<file path="src/rtl/release_seq_pkg.sv">
// release_seq_pkg: shared state type and masked reduction helper for the release sequencer
package release_seq_pkg;
  typedef enum logic [1:0] {IDLE, WORK, FINISHED, STALL} state_t;
  // Channels outside the mask read as satisfied; callers zero-extend up to 64 channels
  function automatic logic masked_and(input logic [63:0] v, input logic [63:0] m);
    return &(v | ~m);
  endfunction
endpackage

</file>
<file path="src/rtl/stall_watchdog.sv">
// stall_watchdog: saturating idle counter that flags the cycle the stall limit is reached
module stall_watchdog #(
  parameter int STALL_W     = 16,
  parameter int STALL_LIMIT = 1024
) (
  input  logic clk,
  input  logic reset,
  input  logic clr,
  input  logic inc,
  output logic expired
);
  localparam logic [STALL_W-1:0] LIM_M1 = STALL_W'(STALL_LIMIT - 1);
  logic [STALL_W-1:0] r_cnt;
  always_ff @(posedge clk or posedge reset)
    if (reset) r_cnt <= '0;
    else if (clr) r_cnt <= '0;
    else if (inc && !(&r_cnt)) r_cnt <= r_cnt + 1'b1;
  assign expired = (STALL_LIMIT != 0) && inc && (r_cnt == LIM_M1);
endmodule

</file>
<file path="src/rtl/release_sequencer.sv">
// release_sequencer: lockstep tuple release across a masked subset of store-and-release channels
module release_sequencer
  import release_seq_pkg::*;
#(
  parameter int NUM_STORAGES = 8,
  parameter int CNT_W        = 32,
  parameter int STALL_W      = 16,
  parameter int STALL_LIMIT  = 1024
) (
  input  logic                    clk,
  input  logic                    reset,
  input  logic                    start,
  input  logic                    clear,
  input  logic [NUM_STORAGES-1:0] channel_en,
  input  logic [NUM_STORAGES-1:0] in_is_stored,
  input  logic [NUM_STORAGES-1:0] out_ready,
  input  logic [NUM_STORAGES-1:0] local_last_processed,
  output logic [NUM_STORAGES-1:0] release_data,
  output logic [CNT_W-1:0]        next,
  output logic                    wrapped,
  output logic                    last_processed,
  output logic                    busy,
  output logic                    stall_error
);
  state_t r_state, w_nstate;
  logic [NUM_STORAGES-1:0] r_mask;
  logic [CNT_W-1:0] r_next;
  logic r_wrapped;
  logic w_stored_ok, w_ready_ok, w_last_ok, w_any, w_work, w_go, w_rel, w_fin, w_stall, w_expired;
  assign w_stored_ok = masked_and(64'(in_is_stored), 64'(r_mask));
  assign w_ready_ok  = masked_and(64'(out_ready), 64'(r_mask));
  assign w_last_ok   = masked_and(64'(local_last_processed), 64'(r_mask));
  assign w_any       = |(in_is_stored & r_mask);
  assign w_work      = (r_state == WORK) && !clear;
  assign w_go        = (r_state == IDLE) && start && !clear;
  assign w_rel       = w_work && w_stored_ok && w_ready_ok;
  assign w_fin       = w_work && !w_rel && w_last_ok && !w_any;
  assign w_stall     = w_work && !w_rel && !w_fin;
  stall_watchdog #(.STALL_W(STALL_W), .STALL_LIMIT(STALL_LIMIT)) u_wd (
    .clk(clk), .reset(reset), .clr(clear || w_go || w_rel), .inc(w_stall), .expired(w_expired)
  );
  always_ff @(posedge clk or posedge reset)
    if (reset) r_state <= IDLE;
    else r_state <= w_nstate;
  always_comb
    w_nstate = clear ? IDLE : w_go ? (|channel_en ? WORK : FINISHED) :
               w_fin ? FINISHED : w_expired ? STALL : r_state;
  always_comb begin
    release_data   = w_rel ? r_mask : '0;
    busy           = r_state == WORK;
    last_processed = r_state == FINISHED;
    stall_error    = r_state == STALL;
    next           = r_next;
    wrapped        = r_wrapped;
  end
  always_ff @(posedge clk or posedge reset)
    if (reset) begin
      r_mask    <= '0;
      r_next    <= '0;
      r_wrapped <= 1'b0;
    end else if (clear || w_go) begin
      r_mask    <= clear ? '0 : channel_en;
      r_next    <= '0;
      r_wrapped <= 1'b0;
    end else if (w_rel) begin
      r_next <= r_next + 1'b1;
      if (&r_next) r_wrapped <= 1'b1;
    end
endmodule

</file>
<file path="config.mk">
export PLATFORM = ihp-sg13g2
export DESIGN_NAME = release_sequencer
export DESIGN_NICKNAME = d
export VERILOG_FILES = /design/src/rtl/release_seq_pkg.sv /design/src/rtl/stall_watchdog.sv /design/src/rtl/release_sequencer.sv
export SDC_FILE = /design/constraint.sdc
export NUM_CORES = 1
export LEC_CHECK = 0
export BUFFER_PORTS_ARGS = -buffer_cell sg13g2_buf_2
export CORE_ASPECT_RATIO = 0.6
export CORE_MARGIN = 20
export CORE_UTILIZATION = 57
export CTS_BUF_LIST = sg13g2_buf_4 sg13g2_buf_8
export DETAILED_ROUTE_END_ITERATION = 12
export GPL_ROUTABILITY_DRIVEN = 0
export PLACE_DENSITY = 0.88
export SYNTH_ARGS = -nofsm -noshare
export SYNTH_HDL_FRONTEND = slang
export SYNTH_HIERARCHICAL = 1
export SYNTH_SLANG_ARGS = --single-unit
</file>
<file path="constraint.sdc">
create_clock -name clk -period 2.3 [get_ports clk]
set_clock_uncertainty 0.15 [all_clocks]
set_input_delay 0.46 -clock clk [delete_from_list [all_inputs] [get_ports clk]]
set_output_delay 0.46 -clock clk [all_outputs]
set_load 0.02 [all_outputs]
</file>
# Word-level counts from Yosys, hierarchy flattened
# Index checks and enable logic that the tools add are counted.
[word_totals]
word_cells = 61
ff_bits = 59
output_inout_bits = 44
inputBits = 36
[op_classes]
add_sub_neg = 2
n_reduce_logical = 31
muxes = 14
n_bitwise = 5
n_eq_ne = 4
[ops]
columns = ["operator", "count"]
rows = [
  ["$or 8x64->64", 3],
  ["$reduce_and 64->1", 3],
  ["$mux 32", 2],
  ["$not 8->64", 1],
  ["$add 32x1->32 const B", 1],
  ["$mux 16", 2],
  ["$reduce_and 32->1", 1],
  ["$add 16x1->16 const B", 1],
  ["$eq 16x10->1 const B", 1],
  ["$mux 8", 2],
  ["$reduce_and 16->1", 1],
  ["$reduce_or 8->1", 2],
  ["$logic_and 1x1->1", 11],
  ["$mux 2", 5],
  ["$and 8x8->8", 1],
  ["$reduce_bool 2->1", 3],
  ["$logic_not 1->1", 5],
  ["$eq 2x2->1 const B", 2],
  ["$reduce_bool 4->1", 1],
  ["$mux 1", 3],
  ["$eq 2x1->1 const B", 1],
  ["$logic_not 2->1", 1],
  ["$logic_or 1x1->1", 2],
  ["$reduce_and 2->1", 1],
]

# Longest topological paths before layout
[logic_depth]
depth_word = 16
mapped_depth = 11
ltp_nobuf = 9

# By module
# Netlist, hierarchy kept.
[modules_own_cells]
columns = ["mod", "seq_area_each_um2", "area_per_inst_um2", "instances", "cells_each"]
rows = [
  ["release_sequencer", 2106.5, 4648.2, 1, 299],
  ["stall_watchdog", 783.8, 1556.8, 1, 94],
]

# Worst setup path after synthesis
# Ideal clock, no wire load.
[synth_path]
path_type = "input to register"
start = "input out_ready[4]"
end = "register r_state[1]"
slack_ps = 177
arrival_ps = 1835
setup_time_ps = 138
stages = 11
required_time_ps = 2012
path_buffers = 2
cell_sequence = "nand2_1 -> a22oi_1 -> nand4_1 -> buf_1 -> buf_1 -> and3_1 -> nand4_1 -> nor3_2 -> and3_1 -> nor3_1 -> a221oi_1"
[synth_between]
elab_chain_cells = 11
elab_cells_between_ends = 14
classes_between = "3 x mux; 1 x bitwise; 10 x reduce/logical"
[synth_rtl]
columns = ["element", "line_no", "source"]
rows = [
  ["start, declared", "release_sequencer.sv:16", "input logic [NUM_STORAGES-1:0] out_ready,"],
  ["$or 8x64->64 *", "release_seq_pkg.sv:6", "return &(v | ~m);"],
  ["$reduce_and 64->1 *", "release_seq_pkg.sv:6", ""],
  ["$logic_and 1x1->1 *", "release_sequencer.sv:36", "assign w_rel = w_work && w_stored_ok && w_ready_ok;"],
  ["$logic_not 1->1 *", "release_sequencer.sv:37, release_sequencer.sv:38", ""],
  ["$logic_and 1x1->1 *", "release_sequencer.sv:37, release_sequencer.sv:38", ""],
  ["$logic_and 1x1->1 (2 in a row)", "release_sequencer.sv:37", "assign w_fin = w_work && !w_rel && w_last_ok && !w_any;"],
  ["$logic_not 1->1", "release_sequencer.sv:38", "assign w_stall = w_work && !w_rel && !w_fin;"],
  ["$logic_and 1x1->1 *", "release_sequencer.sv:38", ""],
  ["net w_stall", "release_sequencer.sv:29", "logic w_stored_ok, w_ready_ok, w_last_ok, w_any, w_work, w_go, w_rel, w_fin, w_stall, w_expired;"],
  ["$logic_and 1x1->1 *", "stall_watchdog.sv:18", "assign expired = (STALL_LIMIT != 0) && inc && (r_cnt == LIM_M1);"],
  ["net w_expired", "release_sequencer.sv:29", ""],
  ["$reduce_bool 4->1 (no source line) *", "n/a", ""],
  ["end signal, assigned", "release_sequencer.sv:44", "else r_state <= w_nstate;"],
  ["end, declared", "release_sequencer.sv:25", "state_t r_state, w_nstate;"],
]
# Mark *: on every way through the listed nets, which the timed path passes. The rest lies on a longest branch.
# A chain may end at the register's enable or synchronous reset.

# Worst setup path in the final report
[layout_path]
start = "input in_is_stored[1]"
end = "output release_data[1]"
[layout_between]
elab_chain_cells = 5
[layout_rtl]
columns = ["element", "line_no", "source"]
rows = [
  ["start, declared", "release_sequencer.sv:15", "input logic [NUM_STORAGES-1:0] in_is_stored,"],
  ["$or 8x64->64", "release_seq_pkg.sv:6", ""],
  ["$reduce_and 64->1", "release_seq_pkg.sv:6", ""],
  ["$logic_and 1x1->1 (2 in a row)", "release_sequencer.sv:36", ""],
  ["$mux 8", "release_sequencer.sv:49", "release_data = w_rel ? r_mask : '0;"],
  ["end, declared", "release_sequencer.sv:18", "output logic [NUM_STORAGES-1:0] release_data,"],
]
# Every way passes these cells.

==> run_results.csv <==
group,metric,value,unit
synth,avgSynthCellArea,15.8,um2
power,p_per_area,330,mW/mm2
clock_tree,ctsLongestPathBuffers,2,
worst_hold_path,min_to,"r_state[1]$_DFFE_PP0P_",
worst_setup_path,path_class,"input pin to primary output",
timing,clock.fmax,0.479,GHz
worst_setup_path,r2r_end,"u_wd/r_cnt[7]$_DFFE_PP0P_",
clock_tree,hold_buffers,0,
grt,metal3_usage,16.2,%
drt,firstDrtPassIters,4,
die,tap-cell-count,0,
clock_tree,clk_pin_slew,0.03,ns
synth,synth_largest_area_cell,"dfrbpq_1",
die,initial_core_util,61.1,%
worst_setup_path,slowest_stage,"nand4_1",
grt,grt_pass1_vias,3393,
power,power_frac_seq,58.1,%
worst_setup_path,r2r_slack,0.37,ns
synth,ys_types,29,
power,power_frac_comb,8.0,%
synth,synth_top_area_share,46.6,%
power,power_frac_clock,33.9,%
grt,grt_use_metal4,0,%
synth,synth_flop_cell,"dfrbpq_1",
timing,finalSetupViolations,0,
grt,busiest_layer,"Metal2",
synth,synth_area,0.00621,mm2
place,port_buffers,79,
grt,grt_pass1_wl,21700,um
run_status,status,"finished with violations",
worst_setup_path,max_stage_delay,0.27,ns
cells_and_area,instances_no_fill,508,
worst_setup_path,r2r-start,"r_state[0]$_DFFE_PP0P_",
worst_setup_path,crit_fanout,8,
synth,ys_top_cells_by_count,"dfrbpq_1, nor2_1, and2_1, mux2_1",
worst_hold_path,min_path_type,"input pin to register",
worst_setup_path,cp_top_family,"simple AND/OR/NAND/NOR gates",
grt,antenna_found_initial,0,
drt,drt-total-wl,13800,um
cells_and_area,fillers,466,
run_status,failed_checks,"fanout limit",
cells_and_area,diodes,0,
timing,slew-limit-headroom,82.4,%
grt,track_usage,9.18,%
drt,route.detailed.wl_per_inst,27.1,um
power,p_int,2010,uW
timing,period_share,90.8,%
timing,grt_setup_unrepaired,"no",
clock_tree,post-cts-setup-buffer-count,0,
synth,seq_area_frac_synth,46.6,%
power,p_leak,0.214,uW
clock_tree,ctsResizeCount,0,
synth,yosys_warnings,4,
clock_tree,clock_latency,0.34,ns
grt,grt_max_degree,17,
worst_hold_path,whs_path_depth,2,
cells_and_area,drive_gt1_share,20.3,%
synth,synthMostInstantiatedCell,"dfrbpq_1",
drt,ant_nets,0,
die,ios,80,
worst_setup_path,path_cells,"buf_2 > nand2_1 > a22oi_1 > nand4_1 > nor2_1 > buf_1 > and2_1 > buf_2",
cells_and_area,area.growth.synth_to_final,19.9,%
drt,vias_per_cell,6.42,
synth,synth_cells,393,
clock_tree,cts_tree,"built",
power,ir_drop,3.97,mV
flow_run,maxCapViolations,0,
grt,gr-total-overflow,0,
worst_setup_path,rr_worst_depth,8,
cells_and_area,layout.nets,541,
clock_tree,cts.htree.levels,4,
synth,synth_nets,429,
place,dp_cells,486,
worst_setup_path,crit_buf_inv,3,
drt,vias,3259,
synth,ys_top_cells_by_area,"dfrbpq_1, mux2_1, nor2_1",
drt,first_iter_violations,199,
die,rows,20,
clock_tree,cts_buffers,17,
power,swShare,18.2,%
place,dp_hpwl,10900,um
timing,hold_viol,0,
clock_tree,clock_sinks,59,
drt,remaining_drc_errors,0,
worst_setup_path,cp_common_cell,"buf_2",
synth,ys_ff_latch,59,
timing,whs,0.138,ns
die,die_x,175,um
power,p_switching,447,uW
worst_setup_path,start_kind,"input pin",
die,dieArea,0.0211,mm2
worst_hold_path,hold_path.startpoint,"clear",
worst_setup_path,cp.required,1.69,ns
timing,period_minus_slack,2.09,ns
worst_setup_path,cp_data_arrival_time,1.48,ns
grt,metal2_usage,21.2,%
die,core_area,0.0102,mm2
worst_setup_path,crit_path_end_kind,"primary output",
timing,fanout_violations,1,
timing,report.final.slew_viol_count,0,
timing,tightest_slew,0.442,ns
clock_tree,root_buffer,"buf_4",
timing,fin_tns_setup,0,ns
die,chipHeight,121,um
layout by cell type, fill, tap and decap left out, types with 2 or more instances in the layout:
master / synthesis / routed
buf_2: 1 / 79
dfrbpq_1: 59 / 59
a22oi_1: 8 / 8
nor3_1: 23 / 23
inv_1: 18 / 23
nor4_2: 3 / 3
nor2b_1: 10 / 10
nand4_1: 18 / 18
nand2_1: 23 / 23
buf_1: 17 / 32
nor3_2: 2 / 2
mux2_1: 30 / 30
a21oi_1: 17 / 17
nand2b_1: 17 / 17
nor4_1: 7 / 7
nand3_1: 22 / 22
and2_1: 30 / 30
o21ai_1: 20 / 20
and3_1: 2 / 2
nand3b_1: 6 / 6
nor2_1: 42 / 42
and4_1: 11 / 11
buf_8: 0 / 16
flip-flops by register name (all words and copies together) (netlist names):
| register | count |
|---|---|
| next | 32 |
| r_mask | 8 |
| r_state | 2 |
| u_wd/r_cnt | 16 |
| wrapped | 1 |
power groups by stage:
stage                     registers, uW  clock network, uW  logic [uW]
after global routing               1430                882         214
final                              1420                832         196
after CTS                          1420                840         194
after floorplan                    1430                  0         118
after global placement             1440                  0         183
after detailed placement           1440                  0         192
layer usage:
metal,routed length (um),vias to the layer above
Metal1,-,1664
Metal2,6430,1508
Metal3,6990,84
Metal4,339,3
Metal5,26,-
worst max-delay path by stage:
stage	startpoint	to	slack (ns)	cells past startpoint
floorplan	out_ready[4]	r_state[1]$_DFFE_PP0P_	0.18	11
global placement	in_is_stored[4]	u_wd/r_cnt[7]$_DFFE_PP0P_	0.27	10
detailed placement	in_is_stored[1]	next[31]$_DFFE_PP0P_	0.19	9
CTS	r_mask[7]$_DFFE_PP0P_	release_data[1]	0.22	6
global route	r_mask[7]$_DFFE_PP0P_	release_data[1]	0.06	6
finish	in_is_stored[1]	release_data[1]	0.21	8
area by class of cell:
class	instances	area (um2)	area share, %
sequential	59	2890	38.8
clock inverter	5	27.2	0.366
timing repair buffer	111	949	12.8
multi-input combinational	298	3080	41.5
clock buffer	17	392	5.27
inverter	18	98.0	1.32
logic make-up (layout without fill, tap and decap cells):
family / Yosys count / after routing / share of synthesized area, %
buf+inv: 36 / 151 / 3.71
compound gates: 47 / 47 / 7.25
simple gates: 221 / 221 / 33.7
mux: 30 / 30 / 8.77
flops: 59 / 59 / 46.6
per-stage QoR:
stage | util [%] | cell area (um2) | power [uW] | setup slack [ns]
floorplan | - | 6210 | 1550 | 0.177
global placement | 69.1 | 7020 | 1620 | 0.266
detailed placement | 69.1 | 7020 | 1630 | 0.194
CTS | 73.2 | 7440 | 2460 | 0.217
global route | 73.2 | 7440 | 2520 | 0.0587
finish | 73.2 | 7440 | 2450 | 0.212
Note: power is estimated with default switching activity, not from simulation.
